==> config.mk <==
export PLATFORM = ihp-sg13g2
export DESIGN_NAME = line_buffer_responder_flat
export DESIGN_NICKNAME = d
export VERILOG_FILES = /design/src/rtl/line_buffer_responder_if.sv /design/src/rtl/line_buffer_responder.sv /design/src/flat_wrapper.sv
export SDC_FILE = /design/constraint.sdc
export NUM_CORES = 1
export LEC_CHECK = 0
export ABC_CLOCK_PERIOD_IN_PS = 2000
export BUFFER_PORTS_ARGS = -buffer_cell sg13g2_buf_2
export CORE_MARGIN = 20
export CORE_UTILIZATION = 49
export CTS_CLUSTER_SIZE = 7
export DETAILED_ROUTE_END_ITERATION = 16
export HOLD_SLACK_MARGIN = 0.02
export PLACE_DENSITY = 0.77
export RECOVER_POWER = 25
export SKIP_LAST_GASP = 1
export SYNTH_ARGS = -nofsm -noshare
export SYNTH_HDL_FRONTEND = slang
export SYNTH_SLANG_ARGS = --single-unit
==> constraint.sdc <==
create_clock -name clk -period 2 [get_ports clk]
set_input_delay 0.1 -clock clk [delete_from_list [all_inputs] [get_ports clk]]
set_output_delay 0.1 -clock clk [all_outputs]
set_load 0.02 [all_outputs]
==> src/rtl/line_buffer_responder_if.sv <==
// CPU word-access handshake plus pmem burst port for line_buffer_responder.
// master = requester/memory side, slave = the line buffer responder.
interface line_buffer_responder_if #(
    parameter int BEAT_W = 64
);
    logic              select;
    logic              write;
    logic [31:0]       addr;
    logic [31:0]       wdata;
    logic [3:0]        mbe;
    logic [31:0]       rdata;
    logic              resp;
    logic              pmem_read;
    logic              pmem_write;
    logic [31:0]       pmem_address;
    logic [BEAT_W-1:0] pmem_wdata;
    logic [BEAT_W-1:0] pmem_rdata;
    logic              pmem_resp;

    modport master (
        output select, write, addr, wdata, mbe, pmem_rdata, pmem_resp,
        input  rdata, resp, pmem_read, pmem_write, pmem_address, pmem_wdata
    );

    modport slave (
        input  select, write, addr, wdata, mbe, pmem_rdata, pmem_resp,
        output rdata, resp, pmem_read, pmem_write, pmem_address, pmem_wdata
    );
endinterface

==> src/rtl/line_buffer_responder.sv <==
// Single-line write-back buffer answering CPU word accesses, refilling over pmem bursts.
// Optional hit/miss counters are enabled by defining LB_STATS_EN.
module line_buffer_responder #(
    parameter int BEAT_W     = 64,
    parameter int LINE_BEATS = 4
) (
    input logic clk,
    input logic rst_n,
    line_buffer_responder_if.slave bus
`ifdef LB_STATS_EN
    ,
    output logic [31:0] hit_count,
    output logic [31:0] miss_count
`endif
);
    localparam int LINE_W = BEAT_W * LINE_BEATS;
    localparam int OFF    = $clog2(LINE_W / 8);
    localparam int CNT_W  = $clog2(LINE_BEATS);
    localparam int WORD_W = OFF - 2;
    localparam logic [CNT_W-1:0] LAST_BEAT = CNT_W'(LINE_BEATS - 1);

    typedef enum logic [1:0] {IDLE, WB, FILL, RESP} state_t;

    state_t            state, next_state;
    logic [LINE_W-1:0] line;
    logic [LINE_W-1:0] filled_line;
    logic              valid, dirty;
    logic [31-OFF:0]   tag;
    logic [CNT_W-1:0]  cnt;
    logic              req_write;
    logic [31:2]       req_addr;
    logic [31:0]       req_wdata;
    logic [3:0]        req_mbe;
    logic [31:0]       rdata_q;
    logic              hit;
    logic              accept;
    logic              last_beat;
    logic [WORD_W-1:0] req_word;

    function automatic logic [LINE_W-1:0] merge_word(input logic [LINE_W-1:0] l,
                                                     input logic [WORD_W-1:0] w,
                                                     input logic [31:0] d,
                                                     input logic [3:0] m);
        logic [LINE_W-1:0] r;
        r = l;
        for (int i = 0; i < 4; i++)
            if (m[i]) r[int'(w)*32 + i*8 +: 8] = d[i*8 +: 8];
        return r;
    endfunction

    function automatic logic [31:0] read_word(input logic [LINE_W-1:0] l,
                                              input logic [WORD_W-1:0] w);
        return l[int'(w)*32 +: 32];
    endfunction

    assign hit       = valid && (bus.addr[31:OFF] == tag);
    assign accept    = (state == IDLE) && bus.select;
    assign last_beat = bus.pmem_resp && (cnt == LAST_BEAT);
    assign req_word  = req_addr[OFF-1:2];

    // The final fill beat and the pending access land in the same cycle, so build the completed line here.
    always_comb begin
        filled_line = line;
        filled_line[int'(cnt)*BEAT_W +: BEAT_W] = bus.pmem_rdata;
    end

    always_ff @(posedge clk or negedge rst_n) begin
        if (!rst_n) state <= IDLE;
        else        state <= next_state;
    end

    always_comb begin
        next_state       = state;
        bus.resp         = 1'b0;
        bus.rdata        = rdata_q;
        bus.pmem_read    = 1'b0;
        bus.pmem_write   = 1'b0;
        bus.pmem_address = '0;
        bus.pmem_wdata   = '0;
        case (state)
            IDLE: begin
                if (bus.select) next_state = hit ? RESP : (dirty ? WB : FILL);
            end
            WB: begin
                bus.pmem_write   = 1'b1;
                bus.pmem_address = {tag, {OFF{1'b0}}};
                bus.pmem_wdata   = line[int'(cnt)*BEAT_W +: BEAT_W];
                if (last_beat) next_state = FILL;
            end
            FILL: begin
                bus.pmem_read    = 1'b1;
                bus.pmem_address = {req_addr[31:OFF], {OFF{1'b0}}};
                if (last_beat) next_state = RESP;
            end
            RESP: begin
                bus.resp   = 1'b1;
                next_state = IDLE;
            end
            default: next_state = IDLE;
        endcase
    end

    always_ff @(posedge clk) begin
        if (accept && hit && bus.write)
            line <= merge_word(line, bus.addr[OFF-1:2], bus.wdata, bus.mbe);
        else if (state == FILL && bus.pmem_resp)
            line <= (last_beat && req_write) ? merge_word(filled_line, req_word, req_wdata, req_mbe)
                                             : filled_line;
    end

    always_ff @(posedge clk or negedge rst_n) begin
        if (!rst_n) begin
            valid     <= 1'b0;
            dirty     <= 1'b0;
            tag       <= '0;
            cnt       <= '0;
            req_write <= 1'b0;
            req_addr  <= '0;
            req_wdata <= '0;
            req_mbe   <= '0;
            rdata_q   <= '0;
        end else begin
            if (accept) begin
                req_write <= bus.write;
                req_addr  <= bus.addr[31:2];
                req_wdata <= bus.wdata;
                req_mbe   <= bus.mbe;
                if (hit) begin
                    if (bus.write) dirty   <= 1'b1;
                    else           rdata_q <= read_word(line, bus.addr[OFF-1:2]);
                end
            end
            if ((state == WB || state == FILL) && bus.pmem_resp)
                cnt <= last_beat ? '0 : cnt + 1'b1;
            if (state == WB && last_beat)
                dirty <= 1'b0;
            if (state == FILL && last_beat) begin
                valid <= 1'b1;
                tag   <= req_addr[31:OFF];
                dirty <= req_write;
                if (!req_write) rdata_q <= read_word(filled_line, req_word);
            end
        end
    end

`ifdef LB_STATS_EN
    always_ff @(posedge clk or negedge rst_n) begin
        if (!rst_n) begin
            hit_count  <= '0;
            miss_count <= '0;
        end else if (accept) begin
            if (hit && hit_count != 32'hFFFF_FFFF)        hit_count  <= hit_count + 32'd1;
            else if (!hit && miss_count != 32'hFFFF_FFFF) miss_count <= miss_count + 32'd1;
        end
    end
`endif
endmodule

==> src/flat_wrapper.sv <==
// flat-port wrapper written by rule: the top's interface ports become plain ports
module line_buffer_responder_flat 
#(
    parameter int BEAT_W     = 64,
    parameter int LINE_BEATS = 4
)
  (clk, rst_n, bus_select, bus_write, bus_addr, bus_wdata, bus_mbe, bus_pmem_rdata, bus_pmem_resp, bus_rdata, bus_resp, bus_pmem_read, bus_pmem_write, bus_pmem_address, bus_pmem_wdata);
  line_buffer_responder_if #(.BEAT_W(BEAT_W)) bus_i ();
  input logic clk;
  input logic rst_n;
  input wire logic [$bits(bus_i.select)-1:0] bus_select;
  input wire logic [$bits(bus_i.write)-1:0] bus_write;
  input wire logic [$bits(bus_i.addr)-1:0] bus_addr;
  input wire logic [$bits(bus_i.wdata)-1:0] bus_wdata;
  input wire logic [$bits(bus_i.mbe)-1:0] bus_mbe;
  input wire logic [$bits(bus_i.pmem_rdata)-1:0] bus_pmem_rdata;
  input wire logic [$bits(bus_i.pmem_resp)-1:0] bus_pmem_resp;
  output wire logic [$bits(bus_i.rdata)-1:0] bus_rdata;
  output wire logic [$bits(bus_i.resp)-1:0] bus_resp;
  output wire logic [$bits(bus_i.pmem_read)-1:0] bus_pmem_read;
  output wire logic [$bits(bus_i.pmem_write)-1:0] bus_pmem_write;
  output wire logic [$bits(bus_i.pmem_address)-1:0] bus_pmem_address;
  output wire logic [$bits(bus_i.pmem_wdata)-1:0] bus_pmem_wdata;
  assign bus_i.select = bus_select;
  assign bus_i.write = bus_write;
  assign bus_i.addr = bus_addr;
  assign bus_i.wdata = bus_wdata;
  assign bus_i.mbe = bus_mbe;
  assign bus_i.pmem_rdata = bus_pmem_rdata;
  assign bus_i.pmem_resp = bus_pmem_resp;
  assign bus_rdata = bus_i.rdata;
  assign bus_resp = bus_i.resp;
  assign bus_pmem_read = bus_i.pmem_read;
  assign bus_pmem_write = bus_i.pmem_write;
  assign bus_pmem_address = bus_i.pmem_address;
  assign bus_pmem_wdata = bus_i.pmem_wdata;
  line_buffer_responder #(.BEAT_W(BEAT_W), .LINE_BEATS(LINE_BEATS)) u_core (.clk(clk), .rst_n(rst_n), .bus(bus_i));
endmodule
; ---- After elaboration in Yosys (flattened, before gate mapping)
; Index checks and enable logic that the tools add are counted.
[classes]
n_addsub = 16
n_eq_ne = 8
shifts = 21
muxes = 51
n_reduce_logical = 18
[op_table]
columns = operator, n
row1 = 256-bit two-way mux, 20
row2 = 256-bit bitwise mux, 9
row3 = 8-bit by 33-bit variable shift with 256-bit output (first input constant), 8
row4 = 8-bit by 33-bit indexed part select with 256-bit output, 8
row5 = 256-bit by 9-bit indexed part select with 32-bit output, 2
row6 = 64-bit by 33-bit variable shift with 256-bit output (first input constant), 1
row7 = 256-bit by 9-bit indexed part select with 64-bit output, 1
row8 = 64-bit by 33-bit indexed part select with 256-bit output, 1
row9 = 32-bit negation with 33-bit output, 6
row10 = 32-bit two-way mux, 5
row11 = 8-bit negation with 33-bit output, 3
row12 = 64-bit two-way mux, 1
row13 = 32-bit case mux with 2 select lines, 1
row14 = 8-bit by 5-bit adder with 9-bit output (second input constant), 4
row15 = 27-bit == test, 1
row16 = 8-bit by 4-bit adder with 9-bit output (second input constant), 2
row17 = 2-bit two-way mux, 6
row18 = 1-bit logical AND, 10
row19 = 3-bit nonzero test, 3
row20 = 1-bit two-way mux, 8
row21 = 2-bit case mux with 4 select lines, 1
row22 = 2-bit == test (second input constant), 3
row23 = 3-bit AND reduction, 2
row24 = 2-bit by 1-bit inequality test with 1-bit output (second input constant), 2
row25 = other kinds (6), 6
[word_totals]
regBits = 388
input_bits = 137
out_inout_bits = 131
wordCells = 125

; ---- Logic depth before layout (Yosys ltp)
; Gate-level depths: netlist (run 1).
[depth]
depth_word = 20
depth_mapped = 12
depth_no_buf = 6

; ---- Worst setup path after synthesis (run 1)
; Ideal clock, no wire load.
[synth_timing]
path_kind = reg-to-reg
start = reg u_core.tag[5]
end = reg u_core.line[131]
setup_ps = 122
arrival_ps = 1402
required_time_ps = 1878
setup_slack_ps = 476
stages_incl_launch_ff = 11
path_buffers = 4
period_less_slack_ps = 1524
path_cell_list = dfrbpq_1 xnor2_1 nand4_1 or4_1 buf_8 nor3_2 buf_8 buf_16 a21o_2 buf_8 mux2_1
[synth_between]
elab_chain_cells = 5
word_cells_on_any_way = 6
classes_between = eq/ne: 1 / mux: 1 / reduce/logical: 4
[synth_lines]
columns = element, line
row1 = from (decl), line_buffer_responder.sv:28  ; logic [31-OFF:0] tag;
row2 = from (signal assigned), line_buffer_responder.sv:139  ; tag <= req_addr[31:OFF];
row3 = 27-bit == test (*), line_buffer_responder.sv:56  ; assign hit = valid && (bus.addr[31:OFF] == tag);
row4 = 1-bit logical AND (*), line_buffer_responder.sv:56
row5 = 1-bit logical AND (*) (2 in a row), line_buffer_responder.sv:104  ; if (accept && hit && bus.write)
row6 = 256-bit two-way mux / 2-bit nonzero test (equally long branches), -
row7 = to (signal assigned), line_buffer_responder.sv:105  ; line <= merge_word(line, bus.addr[OFF-1:2], bus.wdata, bus.mbe);
row8 = to (signal assigned), line_buffer_responder.sv:107  ; line <= (last_beat && req_write) ? merge_word(filled_line, req_word, req_wdata, req_mbe)
row9 = to (decl), line_buffer_responder.sv:25  ; logic [LINE_W-1:0] line;
; Every way passes the cells marked *; elsewhere a longest branch is shown, timed or not.
; A chain may end at the register's enable or synchronous reset.

; ---- Final worst setup path (run 1)
[layout_timing]
start = in bus_addr[9]
end = reg u_core.line[251]
[layout_between]
elab_chain_cells = 5
word_cells_on_any_way = 6
classes_between = eq/ne: 1 / mux: 1 / reduce/logical: 4
[layout_lines]
columns = element, line
row1 = from (decl), flat_wrapper.sv:13  ; input wire logic [$bits(bus_i.addr)-1:0] bus_addr;
row2 = 27-bit == test (*), line_buffer_responder.sv:56
row3 = 1-bit logical AND (*), line_buffer_responder.sv:56
row4 = 1-bit logical AND (*) (2 in a row), line_buffer_responder.sv:104
row5 = 256-bit two-way mux / 2-bit nonzero test (equally long branches), -
; Marks and branches as above.

==> summary.txt, run 1 <==
Logic synthesis
  – Register bit total from synthesis: slightly below 400
  – Leading area contributor after synthesis: mux2_1
  – Top-area cell type share of the netlist area: 33.51%
  – Distinct cells, synth: 38
  – Largest family of logic cells by synthesized area: multiplexers
  – Top_reg_cell synth: dfrbpq_1
  – Syn Inst Count: 3297
  – Post-synthesis mux area share: between 40 and 50%
  – XOR/XNOR Fraction of Synth Area: less than 1%
  – Top cells by count, synth: mux2_1 (1151), dfrbpq_1 (388), and2_1 (328)
  – Simple-Gate Fraction of Synth Area: 9.911%
  – Compound-Gate Fraction of Synth Area: under 10%
  – Synth warnings: 1
  – Cell Area, Synth: around 62000 um^2
  – Synth Area per Inst: roughly 19 um^2
  – Area contributors post-synth: mux2_1 (34%), dfrbpq_1 (31%), mux4_1 (10%)
  – Seq/Total Area, Yosys: between 30% and 40%
  – Top-count cell post-synth: mux2_1

Timing
  – Fmax: ~510 MHz
  – RSZ-0062 raised after global routing: yes
  – Final worst slack: approximately 0.052 ns
  – Fin. max-slew vios: 0
  – Least-Margin Pin Slew: 0.7510 ns
  – Final min period: about 1.9 ns
  – Final-report setup violation count: 0
  – Max-fanout violation count: 0
  – Final Skew: ~0.011 ns
  – Crit share post-route: 97.40%
  – Final hold vios: 0
  – Relative slew slack: between 70% and 80%

Floorplan
  – Die Wd: 396.6 um
  – Core area: approximately 130000 um^2
  – Die Span Y: slightly below 400 um
  – Starting Density: between 40% and 50%
  – Num rows: a little over 90
  – Die footprint: about 160000 um^2
  – Num ports: approximately 270
  – # Taps: 0

Worst setup path
  – CP Cell Sequence: dlygate4sd3_1, buf_2, xnor2_1, nand4_1, nor4_2, buf_2, and2_2, buf_8, buf_8, buf_2, mux2_1, mux2_1
  – Stages on worst setup path: 12
  – R2r setup slk: about 0.090 ns
  – Worst path max stage delay: about 0.36 ns
  – Crit path max-delay family: buffers and inverters
  – CP required: between 2 and 2.5 ns
  – Worst-path fanout max: 8
  – Critical path endpoint category: flip-flop
  – Worst-case reg-to-reg path depth: 9
  – CP bufs+invs: 6
  – RR Endpoint: u_core.line[100]
  – Origin of the critical flop-to-flop path: u_core.cnt[0]
  – Slowest CP cell: dlygate4sd3_1
  – Most frequent CP cell: buf_2
  – Critical path type: in2reg
  – Critical path launch point type: primary input
  – WP data arrival: around 2.1 ns

Pwr
  – Tot Pwr: between 40 and 50 mW
  – Cell Pwr Density: 721.0 nW/um^2
  – Worst IR Drop VDD: ~19000 uV
  – Leakage: 4023 nW

GRT
  – Overflow after GRT: 0
  – Vias in the first global route: roughly 28000
  – Largest net degree at the start of global routing: 9
  – First-pass GRT wire length: 243800 um
  – Initial antenna violation count: 0
  – Tot GR Track Use: between 10% and 20%

Drt
  – Metal2 Routed Length: roughly 78000 um
  – 1st-iter DRT viols: 2175
  – Metal3 Routed Length: around 79000 um
  – Metal4 WL post-DR: between 15000 and 20000 um
  – Wire per inst: between 40 and 50 um
  – DR vias: around 29000
  – Routed wire length: 172900 um
  – Drt pass-1 iters: 5
  – Routed Antenna Nets: 0
  – DR vias/cell: about 7.3
  – Post-route DRC: 0

Worst hold path
  – Hold Path Class: in2reg
  – Hold Crit Start: bus_wdata[4]
  – Hold Crit Endpoint: u_core.req_wdata[4]
  – Worst hold stages: 2

Placement
  – Routability cong.: ~0.55
  – Port Buffers: 260
  – Hpwl dp: 128500 um
  – Worst Setup Slack post-DPL: -0.003611 ns

Cells and area
  – Nets: 4053
  – Share of cells above drive strength 1: 13.18%
  – Inserted Diodes: 0
  – Synthesis-to-finish area growth: 10.70%
  – Fin util: between 50% and 60%

Flow run
  – Max Cap Viol: 0

Clock tree
  – Max Root-Sink Buffers: 3
  – Root buffer cell: buf_16
  – CTS tree: done
  – H-tree depth: 3
  – Num Clock Sinks: 388
  – Total CTS buffers: 65
  – Worst-Skew Late Latency: 0.30 ns
  – Clock-pin slew of the registers on the worst-case setup and hold paths: roughly 0.030 ns

Run status
  – Outcome: finished, final reports clean
-- kinds of logic after synthesis --
logic type	count (synthesis)
muxes	1314
and+or+nand+nor	696
buffers and inverters	571
DFF	388
AOI/OAI and AO/OA	296
xor gates and xnor gates	30
other	2
-- sequential cells by signal (all words and copies together), names as in the netlist, 2 cells and up --
signal and flops:
u_core.req_mbe 4, u_core.tag 27, u_core.req_addr 30, u_core.req_wdata 32, u_core.line 256, u_core.state 2
u_core.bus.rdata 32, u_core.cnt 2
-- cell usage in the layout (no fill, tap or decap), types with 7 or more instances in the layout --
cell type / netlist / routed
mux2_1: 1151 / 1151
dfrbpq_1: 388 / 388
buf_1: 283 / 359
buf_2: 120 / 331
and2_1: 328 / 327
tiehi: 1 / 256
mux4_1: 163 / 163
o21ai_1: 97 / 97
nor2_1: 85 / 85
nand2_1: 81 / 81
a22oi_1: 77 / 77
buf_16: 29 / 65
nand3_1: 58 / 58
a21oi_1: 55 / 55
buf_8: 40 / 49
dlygate4sd3_1: 0 / 47
inv_1: 45 / 44
nand2b_1: 42 / 42
buf_4: 52 / 31
xnor2_1: 30 / 30
a221oi_1: 29 / 29
a21oi_2: 28 / 28
nand4_1: 20 / 20
or2_1: 20 / 20
nor2b_1: 18 / 18
nor3_1: 13 / 13
nor4_1: 10 / 10
a21o_1: 8 / 8
nand3b_1: 7 / 7
-- metal layers --
metal / up-vias / share of wire (%) / global-route usage [%]
Metal1: 13180 / - / -
Metal2: 13690 / 45 / 31.34
Metal3: 1709 / 46 / 22.72
Metal4: 45 / 9.1 / 2.006
Metal5: - / 0.26 / 0.04500
-- worst max path at each step --
stage / slack (ns) / to / start
floorplan: 0.48 / u_core.line[131] / u_core.tag[5]
global placement: -0.01 / u_core.line[114] / u_core.tag[5]
detailed placement: -0.004 / u_core.line[242] / u_core.tag[14]
CTS: 0.007 / bus_pmem_wdata[9] / u_core.cnt[1]
global route: -0.01 / bus_pmem_wdata[16] / u_core.cnt[0]
finish: 0.05 / u_core.line[251] / bus_addr[9]
-- area by class of cell --
class / count / area (um^2)
Clock buffer: 65 / 2948
Clock inverter: 1 / 10.89
Fill cell: 6530 / 56220
Inverter: 47 / 261.3
Multi-Input combinational cell: 2336 / 36880
Sequential cell: 388 / 19010
Tie cell: 261 / 1894
Timing Repair Buffer: 817 / 7982
-- what timing repair did --
action,4_1_cts,5_1_grt
setup buffers,2,3
setup endpoints to repair,127,297
gates resized for setup,8,43
pin swaps,1,4
gates cloned,0,0
endpoints found under the hold margin,47,0
hold buffers,47,0
-- power breakdown --
part	switching, mW	internal, mW
registers	2.67	15.6
logic	11.0	13.2
clock network	2.58	4.72
-- stage by stage --
step | setup TNS (ns) | cell area (um^2) | hold WS, ns | cells
floorplan | 0 | 64200 | 0.1970 | 3556
global placement | -0.09457 | 65030 | 0.2757 | 3797
detailed placement | -0.007002 | 65030 | 0.2916 | 3797
global route | -0.02243 | 68990 | 0.02314 | 3915
CTS | 0 | 68790 | 0.02104 | 3912
finish | 0 | 68990 | 0.08230 | 3915
No activity file was read; power rests on OpenSTA's default activity.
==> inputs of run 2 (changes only) <==
--- a/config.mk
+++ b/config.mk
@@ -5,14 +5,15 @@
 export SDC_FILE = /design/constraint.sdc
 export NUM_CORES = 1
 export LEC_CHECK = 0
-export ABC_CLOCK_PERIOD_IN_PS = 2000
+export ABC_AREA = 1
+export ABC_CLOCK_PERIOD_IN_PS = 1580
 export BUFFER_PORTS_ARGS = -buffer_cell sg13g2_buf_2
 export CORE_MARGIN = 20
 export CORE_UTILIZATION = 49
 export CTS_CLUSTER_SIZE = 7
 export DETAILED_ROUTE_END_ITERATION = 16
 export HOLD_SLACK_MARGIN = 0.02
-export PLACE_DENSITY = 0.77
+export PLACE_DENSITY = 0.8
 export RECOVER_POWER = 25
 export SKIP_LAST_GASP = 1
 export SYNTH_ARGS = -nofsm -noshare
==> constraint.sdc (replaced) <==
create_clock -name clk -period 1.58 [get_ports clk]
set_input_delay 0.079 -clock clk [delete_from_list [all_inputs] [get_ports clk]]
set_output_delay 0.079 -clock clk [all_outputs]
set_load 0.02 [all_outputs]
==> run 2 against run 1 <==
The flow now finishes with violations (negative setup slack). Synthesized cell count rose by 69%. Hold slack improved by 0.0088 ns. Count of clock-buffer cells in the layout is the same. Largest cell class unchanged. Die area up 3.4%. Final cell count up 73%. Global-route usage is 3.8 points higher. Power up 31%. Worst setup slack worse by 0.31 ns. Clock power increased by 30%.
==> summary.txt, run 2 <==
Worst setup path
  – Critical path endpoint category: flip-flop
  – R2r setup slk: -0.22 ns (-0.31 ns)
  – Crit path max-delay family: simple AND/OR/NAND/NOR gates
  – WP data arrival: 2.02 ns (-0.11 ns)
  – Stages on worst setup path: 12 (unchanged)
  – Critical path type: in2reg
  – Worst-case reg-to-reg path depth: 16 (+7)
  – Critical path startpoint: bus_addr[2]
  – RR Endpoint: u_core.line[167]
  – Origin of the critical flop-to-flop path: u_core.tag[10]
  – CP endpoint: u_core.line[38]
  – CP required: 1.76 ns (-0.42 ns)
  – CP Cell Sequence: dlygate4sd3_1, buf_2, nor2_1, buf_2, xnor2_1, nand2b_1, buf_1, nor3_1, nand3_1, nand2_1, nand3_1, nand2_1
  – Worst-path fanout max: 8 (unchanged)
  – Worst path max stage delay: 0.38 ns (+0.02 ns)
  – Critical path launch point type: primary input
  – CP bufs+invs: 4 (-2)
  – Slowest CP cell: dlygate4sd3_1

Placement
  – Routability cong.: 0.5928 (+7.9%)
  – Port Buffers: 260 (unchanged)
  – Hpwl dp: 174600 um (+36%)
  – Worst Setup Slack post-DPL: -0.2191 ns (-0.2154 ns)
  – DP Cell Count: 6516 (+72%)

Drt
  – Drt pass-1 iters: 5 (unchanged)
  – Routed wire length: 242000 um (+40%)
  – Post-route DRC: 0 (unchanged)
  – 1st-iter DRT viols: 6422 (+200%)
  – DR vias/cell: 7.108 (-2.8%)
  – Wire per inst: 35.66 um (-19%)
  – Routed Antenna Nets: 0 (unchanged)
  – DR vias: 48250 (+69%)

Run status
  – Outcome: finished with violations
  – Failing checks: negative setup slack

Clock tree
  – Num Clock Sinks: 388 (unchanged)
  – Worst-Skew Late Latency: 0.31 ns (about the same)
  – CTS tree: done
  – Max Root-Sink Buffers: 3 (unchanged)
  – H-tree depth: 3 (unchanged)
  – Total CTS buffers: 65 (unchanged)
  – Clock-pin slew of the registers on the worst-case setup and hold paths: 0.03 ns (about the same)
  – Root buffer cell: buf_16

Floorplan
  – Die footprint: 162600 um^2 (+3.4%)
  – Die Wd: 403.2 um (+1.7%)
  – Num rows: 95 (+2.2%)
  – Starting Density: 49.61% (-0.16 points)
  – Die Span Y: 403.2 um (+1.7%)
  – Num ports: 268 (unchanged)
  – # Taps: 0 (unchanged)
  – Core area: 130300 um^2 (+4.1%)

Cells and area
  – Nets: 6926 (+71%)
  – Finished Layout Cells: 6788 (+73%)
  – Most flop-heavy register: u_core.line
  – Most frequent cells in the layout: nand2_1 (1524), buf_1 (597), nand3_1 (591)
  – Max reg flops: 256 (unchanged)
  – Leading cell type in the layout, fill and taps excluded: nand2_1
  – Share of cells above drive strength 1: 23.23% (+10 points)
  – Synthesis-to-finish area growth: 31.55%
  – Inserted Diodes: 0 (unchanged)

Timing
  – Final hold vios: 0 (unchanged)
  – Relative slew slack: 84.36% (+14 points)
  – Final min period: around 1.8 ns
  – Final Skew: 0.01159 ns (+0.0003639 ns)
  – Fin Hold WS: 0.09108 ns (+0.008788 ns)
  – Least-Margin Pin Slew: 0.3922 ns (-0.3588 ns)
  – RSZ-0062 raised after global routing: yes
  – Fin. max-slew vios: 0 (unchanged)
  – Final-report setup violation count: 278 (+278)
  – Max-fanout violation count: 0 (unchanged)
  – Final worst slack: -0.2604 ns (-0.3124 ns)
  – Fmax: between 500 and 600 MHz
  – Crit share post-route: 116.5%

Logic synthesis
  – Top-count cell post-synth: nand2_1
  – Top-area cell type share of the netlist area: 29.41% (-4.1 points)
  – Synth Area per Inst: 11.61 um^2 (-39%)
  – Cell Area, Synth: 64650 um^2 (+3.7%)
  – Leading area contributor after synthesis: dfrbpq_1
  – Top cells by count, synth: nand2_1 (1941), nand3_1 (591), o21ai_1 (568)
  – Synth warnings: 1 (unchanged)
  – Register bit total from synthesis: 388 (unchanged)
  – Area contributors post-synth: dfrbpq_1 (29%), nand2_1 (22%), nand3_1 (8.3%)
  – Top_reg_cell synth: dfrbpq_1
  – Syn Inst Count: 5567 (+69%)
  – Seq/Total Area, Yosys: 29.41% (-1.1 points)
  – Distinct cells, synth: 33 (-13%)

Pwr
  – Leakage: 3609 nW (-10%)
  – Cell Pwr Density: 764.3 nW/um^2 (+6.0%)
  – Worst IR Drop VDD: 79700 uV (+310%)

Worst hold path
  – Hold Path Class: in2reg
  – Hold Crit Start: bus_addr[15]

GRT
  – Overflow after GRT: 0 (unchanged)
  – Initial antenna violation count: 0 (unchanged)
  – First-pass GRT wire length: 330700 um (+36%)
  – Tot GR Track Use: 17.61% (+3.8 points)
  – Vias in the first global route: 42480 (+50%)
  – Largest net degree at the start of global routing: 9 (unchanged)

Flow run
  – Max Cap Viol: 0 (unchanged)
[run 2: changes by cell type after synthesis, moves of 32 or more]
cell / before / now
nand2_1: 81 / 1941
mux2_1: 1151 / 6
nand3_1: 58 / 591
o21ai_1: 97 / 568
and2_1: 328 / 16
nor3_1: 13 / 262
a21oi_1: 55 / 227
a22oi_1: 77 / 247
mux4_1: 163 / 0
inv_1: 45 / 203
nor2_1: 85 / 199
buf_4: 52 / 155
nand2_2: 0 / 53
buf_8: 40 / 72
[run 2: cells by family (layout without fill, tap and decap cells)]
| group | count (synthesis) | after routing | synth area share, % |
|---|---|---|---|
| AND/OR/NAND/NOR | 3183 | 3183 | 39.04 |
| AO/OA/AOI/OAI | 1083 | 1083 | 16.22 |
| buffers and inverters | 889 | 1851 | 14.78 |
| flip-flops | 388 | 388 | 29.41 |
| XOR/XNOR | 16 | 16 | 0.3593 |
| multiplexers | 6 | 6 | 0.1684 |
| other | 2 | 261 | 0.02246 |
[run 2: worst min path at each step]
stage	end	slack, ns	cells after the start
3_3_place_gp	u_core.req_wdata[17]	0.25	3
2_1_floorplan	u_core.req_addr[30]	0.17	2
4_1_cts	u_core.req_addr[22]	0.03	4
5_1_grt	u_core.req_addr[22]	0.03	4
6_report	u_core.req_addr[15]	0.09	4
3_5_place_dp	u_core.req_wdata[18]	0.25	3
[run 2: power by group]
part / switching (mW) / internal [mW] / total, mW
Combinational: 19.4 / 14.1 / 33.6
Clock: 3.48 / 5.98 / 9.47
Sequential: 3.06 / 18.9 / 22.0
Total: 26.0 / 39.0 / 65.0
[run 2: final cells by class]
class | instances | area, um^2
clock buffers | 65 | 2948
clock inverters | 1 | 10.89
fillers | 6333 | 45270
repair buffers | 1538 | 21600
tie cells | 261 | 1894
multi-input cells | 4288 | 38020
inverters | 247 | 1539
flip-flops and latches | 388 | 19030
[run 2: repair_timing]
item | CTS | global route
hold buffers | 64 | 0
pin swaps | 224 | 220
setup buffers | 94 | 72
endpoints found under the setup margin | 372 | 395
gates resized for setup | 649 | 483
hold endpoints to repair | 69 | 0
[run 2: layer usage]
metal / GRT usage [%] / wire [um]
Metal3: 28.18 / 101600
Metal2: 39.51 / 92080
Metal4: 3.879 / 43490
Metal5: 0.3002 / 4929
[run 2: stage by stage]
| stage | instance area, um^2 | utilization (%) | total power [mW] | TNS, ns |
|---|---|---|---|---|
| 4_1_cts | 81420 | 62.49 | 59.85 | -7.191 |
| 6_report | 85040 | 65.26 | 65.00 | -33.58 |
| 3_3_place_gp | 71890 | 55.17 | 46.68 | -23.54 |
| 3_5_place_dp | 71900 | 55.18 | 47.31 | -28.64 |
| 5_1_grt | 85040 | 65.26 | 67.34 | -56.48 |
| 2_1_floorplan | 66530 | - | 37.99 | 0 |
[run 2: worst reg2reg max path, stage delays in order, from the launching register on]
cell and delay (ns):
dfrbpq_1 0.20, inv_4 0.04, nor2_1 0.07, nor2_1 0.08, nand2_1 0.07, nor2_2 0.07
nand3_1 0.11, nor2_2 0.16, buf_8 0.13, buf_1 0.09, buf_8 0.10, buf_16 0.08
buf_4 0.10, nand3_1 0.09, nand2_1 0.08, nand3_1 0.10, nand2_1 0.09
==> inputs of run 3 (changes only) <==
--- a/config.mk
+++ b/config.mk
@@ -8,6 +8,7 @@
 export ABC_AREA = 1
 export ABC_CLOCK_PERIOD_IN_PS = 1580
 export BUFFER_PORTS_ARGS = -buffer_cell sg13g2_buf_2
+export CAP_MARGIN = 20
 export CORE_MARGIN = 20
 export CORE_UTILIZATION = 49
 export CTS_CLUSTER_SIZE = 7
@@ -15,6 +16,7 @@
 export HOLD_SLACK_MARGIN = 0.02
 export PLACE_DENSITY = 0.8
 export RECOVER_POWER = 25
+export SKIP_CTS_REPAIR_TIMING = 1
 export SKIP_LAST_GASP = 1
 export SYNTH_ARGS = -nofsm -noshare
 export SYNTH_HDL_FRONTEND = slang
==> run 3 against run 2 <==
The flow still finishes with violations (negative setup slack). Core utilization fell by 1.2 points. Sequential share of layout area up 0.42 points. Clock skew hardly changed. Die area stayed put. Clock power is essentially flat. Critical path depth increased by 3. Worst setup slack better by 0.090 ns. Register-to-register slack better by 0.05 ns. Via count decreased by 2.6%. Global-route usage down 0.92 points. Critical path type is now reg2reg. Largest power group unchanged.
==> summary.txt, run 3 (synthesis gave the netlist of run 2 again) <==
Run status
  – Outcome: finished with violations
  – Failing checks: negative setup slack

Floorplan
  – Num ports: 268 (unchanged)
  – Die footprint: 162600 um^2 (unchanged)
  – Num rows: 95 (unchanged)
  – # Taps: 0 (unchanged)
  – Die Wd: 403.2 um (unchanged)
  – Core area: 130300 um^2 (unchanged)
  – Starting Density: 49.61% (unchanged)
  – Die Span Y: 403.2 um (unchanged)

Clock tree
  – Max Root-Sink Buffers: 3 (unchanged)
  – H-tree depth: 3 (unchanged)
  – Total CTS buffers: 65 (unchanged)
  – Clock-pin slew of the registers on the worst-case setup and hold paths: 0.03 ns (about the same)
  – CTS tree: done
  – Worst-Skew Late Latency: 0.31 ns (about the same)
  – Num Clock Sinks: 388 (unchanged)
  – Root buffer cell: buf_16

Cells and area
  – Most frequent cells in the layout: nand2_1 (1636), nand3_1 (591), buf_1 (582)
  – Fillers: 6589 (+4.0%)
  – Synthesis-to-finish area growth: 29.12%
  – Leading cell type in the layout, fill and taps excluded: nand2_1
  – Fin util: 64.06% (-1.2 points)
  – Max reg flops: 256 (unchanged)
  – Most flop-heavy register: u_core.line
  – Nets: 6880 (-0.66%)
  – Inserted Diodes: 0 (unchanged)
  – Share of cells above drive strength 1: 21.34% (-1.9 points)
  – Post-route cell area: 83480 um^2 (-1.8%)

Worst setup path
  – RR Endpoint: u_core.line[0]
  – Worst-path fanout max: 8 (unchanged)
  – Critical path endpoint category: flip-flop
  – R2r setup slk: -0.17 ns (+0.05 ns)
  – Worst-case reg-to-reg path depth: 15 (-1)
  – WP data arrival: 1.93 ns (-0.09 ns)
  – Origin of the critical flop-to-flop path: u_core.tag[15]
  – Critical path launch point type: flip-flop
  – Critical path type: reg2reg
  – CP required: 1.76 ns (about the same)

Timing
  – RSZ-0062 raised after global routing: yes
  – Fmax: 571.3 MHz (+5.1%)
  – Max-fanout violation count: 0 (unchanged)
  – Final hold vios: 0 (unchanged)
  – Final worst slack: -0.1704 ns (+0.08995 ns)
  – Least-Margin Pin Slew: 0.3968 ns (+0.004565 ns)
  – Final min period: 1.750 ns (-0.08995 ns)
  – Crit share post-route: 110.8% (-5.7 points)
  – Final Skew: 0.01199 ns (+0.0003983 ns)
  – Relative slew slack: 84.18% (-0.18 points)
  – Final-report setup violation count: 285 (+2.5%)
  – Fin. max-slew vios: 0 (unchanged)

Worst hold path
  – Hold Path Class: in2reg
  – Hold Crit Start: bus_addr[12]
  – Worst hold stages: 4 (unchanged)
  – Hold Crit Endpoint: u_core.req_addr[12]

GRT
  – Vias in the first global route: 40880 (-3.8%)
  – First-pass GRT wire length: 313400 um (-5.2%)
  – Largest net degree at the start of global routing: 9 (unchanged)
  – Overflow after GRT: 0 (unchanged)
  – Tot GR Track Use: 16.69% (-0.92 points)
  – Initial antenna violation count: 0 (unchanged)

Pwr
  – Leakage: 3633 nW (+0.64%)
  – Cell Pwr Density: 764.0 nW/um^2 (about the same)
  – Worst IR Drop VDD: 31580 uV (-60%)

Drt
  – Routed wire length: 232200 um (-4.1%)
  – Drt pass-1 iters: 5 (unchanged)
  – Routed Antenna Nets: 0 (unchanged)
  – Wire per inst: 34.44 um (-3.4%)
  – DR vias/cell: 6.972 (-1.9%)
  – Post-route DRC: 0 (unchanged)
  – DR vias: 47000 (-2.6%)
  – 1st-iter DRT viols: 6034 (-6.0%)

Placement
  – Hpwl dp: 174600 um (unchanged)
  – Placed cell areas: 71900 um^2 (unchanged)
  – Port Buffers: 260 (unchanged)
  – Routability cong.: 0.5928 (unchanged)

Flow run
  – Max Cap Viol: 0 (unchanged)
==> run 3: changes by cell type in the layout (fill, tap and decap cells not counted), sizes merged <==
| cell | previous run | this run |
|---|---|---|
| dlygate4sd3 | 64 | 62 |
| buf | 1539 | 1495 |
==> run 3: where the power goes <==
| group | total [mW] | switching, mW | internal (mW) |
|---|---|---|---|
| Sequential | 21.9 | 2.95 | 18.9 |
| Combinational | 32.5 | 18.8 | 13.7 |
| Clock | 9.45 | 3.46 | 5.98 |
| Total | 63.8 | 25.2 | 38.6 |
==> run 3: layer usage <==
metal	vias up	global-route usage, %	routed length, um	share of wire, %
Metal5	-	0.2795	3632	1.6
Metal3	4812	27.62	100400	43
Metal4	409	2.762	38650	17
Metal2	20930	37.21	89570	39
Metal1	20850	-	-	-
==> run 3: per-stage QoR <==
step	setup TNS, ns	setup WS (ns)	power [mW]	instances	hold slack (ns)
after floorplan	0	0.1461	37.99	5826	0.1748
after global placement	-23.54	-0.1893	46.68	6514	0.2490
after detailed placement	-28.64	-0.2191	47.31	6516	0.2547
after CTS	-56.84	-0.4665	56.70	6582	-0.1223
after global routing	-58.69	-0.2821	66.28	6742	0.02980
final	-22.04	-0.1704	63.78	6742	0.06337
==> run 3: worst max path at each step <==
stage	from	endpoint	slack, ns	depth (start not counted)
after floorplan	u_core.tag[2]	u_core.line[20]	0.15	15
after global placement	u_core.tag[18]	u_core.line[26]	-0.19	15
after detailed placement	u_core.tag[21]	u_core.line[183]	-0.22	12
after global routing	u_core.tag[25]	u_core.line[0]	-0.28	15
after CTS	u_core.cnt[1]	bus_pmem_wdata[45]	-0.47	9
final	u_core.tag[15]	u_core.line[0]	-0.17	15
==> run 3: layout make-up <==
| type | instances | area, um^2 | share of cell area [%] |
|---|---|---|---|
| Clock inverter | 1 | 10.89 | 0.01304 |
| Multi-Input combinational cell | 4288 | 37620 | 45.06 |
| Sequential cell | 388 | 19040 | 22.81 |
| Inverter | 247 | 1513 | 1.813 |
| Timing Repair Buffer | 1492 | 20450 | 24.50 |
| Clock buffer | 65 | 2948 | 3.532 |
| Tie cell | 261 | 1894 | 2.269 |
==> run 3: critical path: stages (launching register included) <==
cell      delay, ns
dfrbpq_2       0.18
nand2_1        0.08
nand2_1        0.07
nor2_1         0.08
nand2_1        0.07
nor2_1         0.07
nand2_1        0.08
nor2_2         0.15
buf_8          0.13
nand3_1        0.12
nand2_2        0.13
buf_8          0.14
buf_16         0.08
buf_8          0.07
nand3_1        0.10
nand2_1        0.07
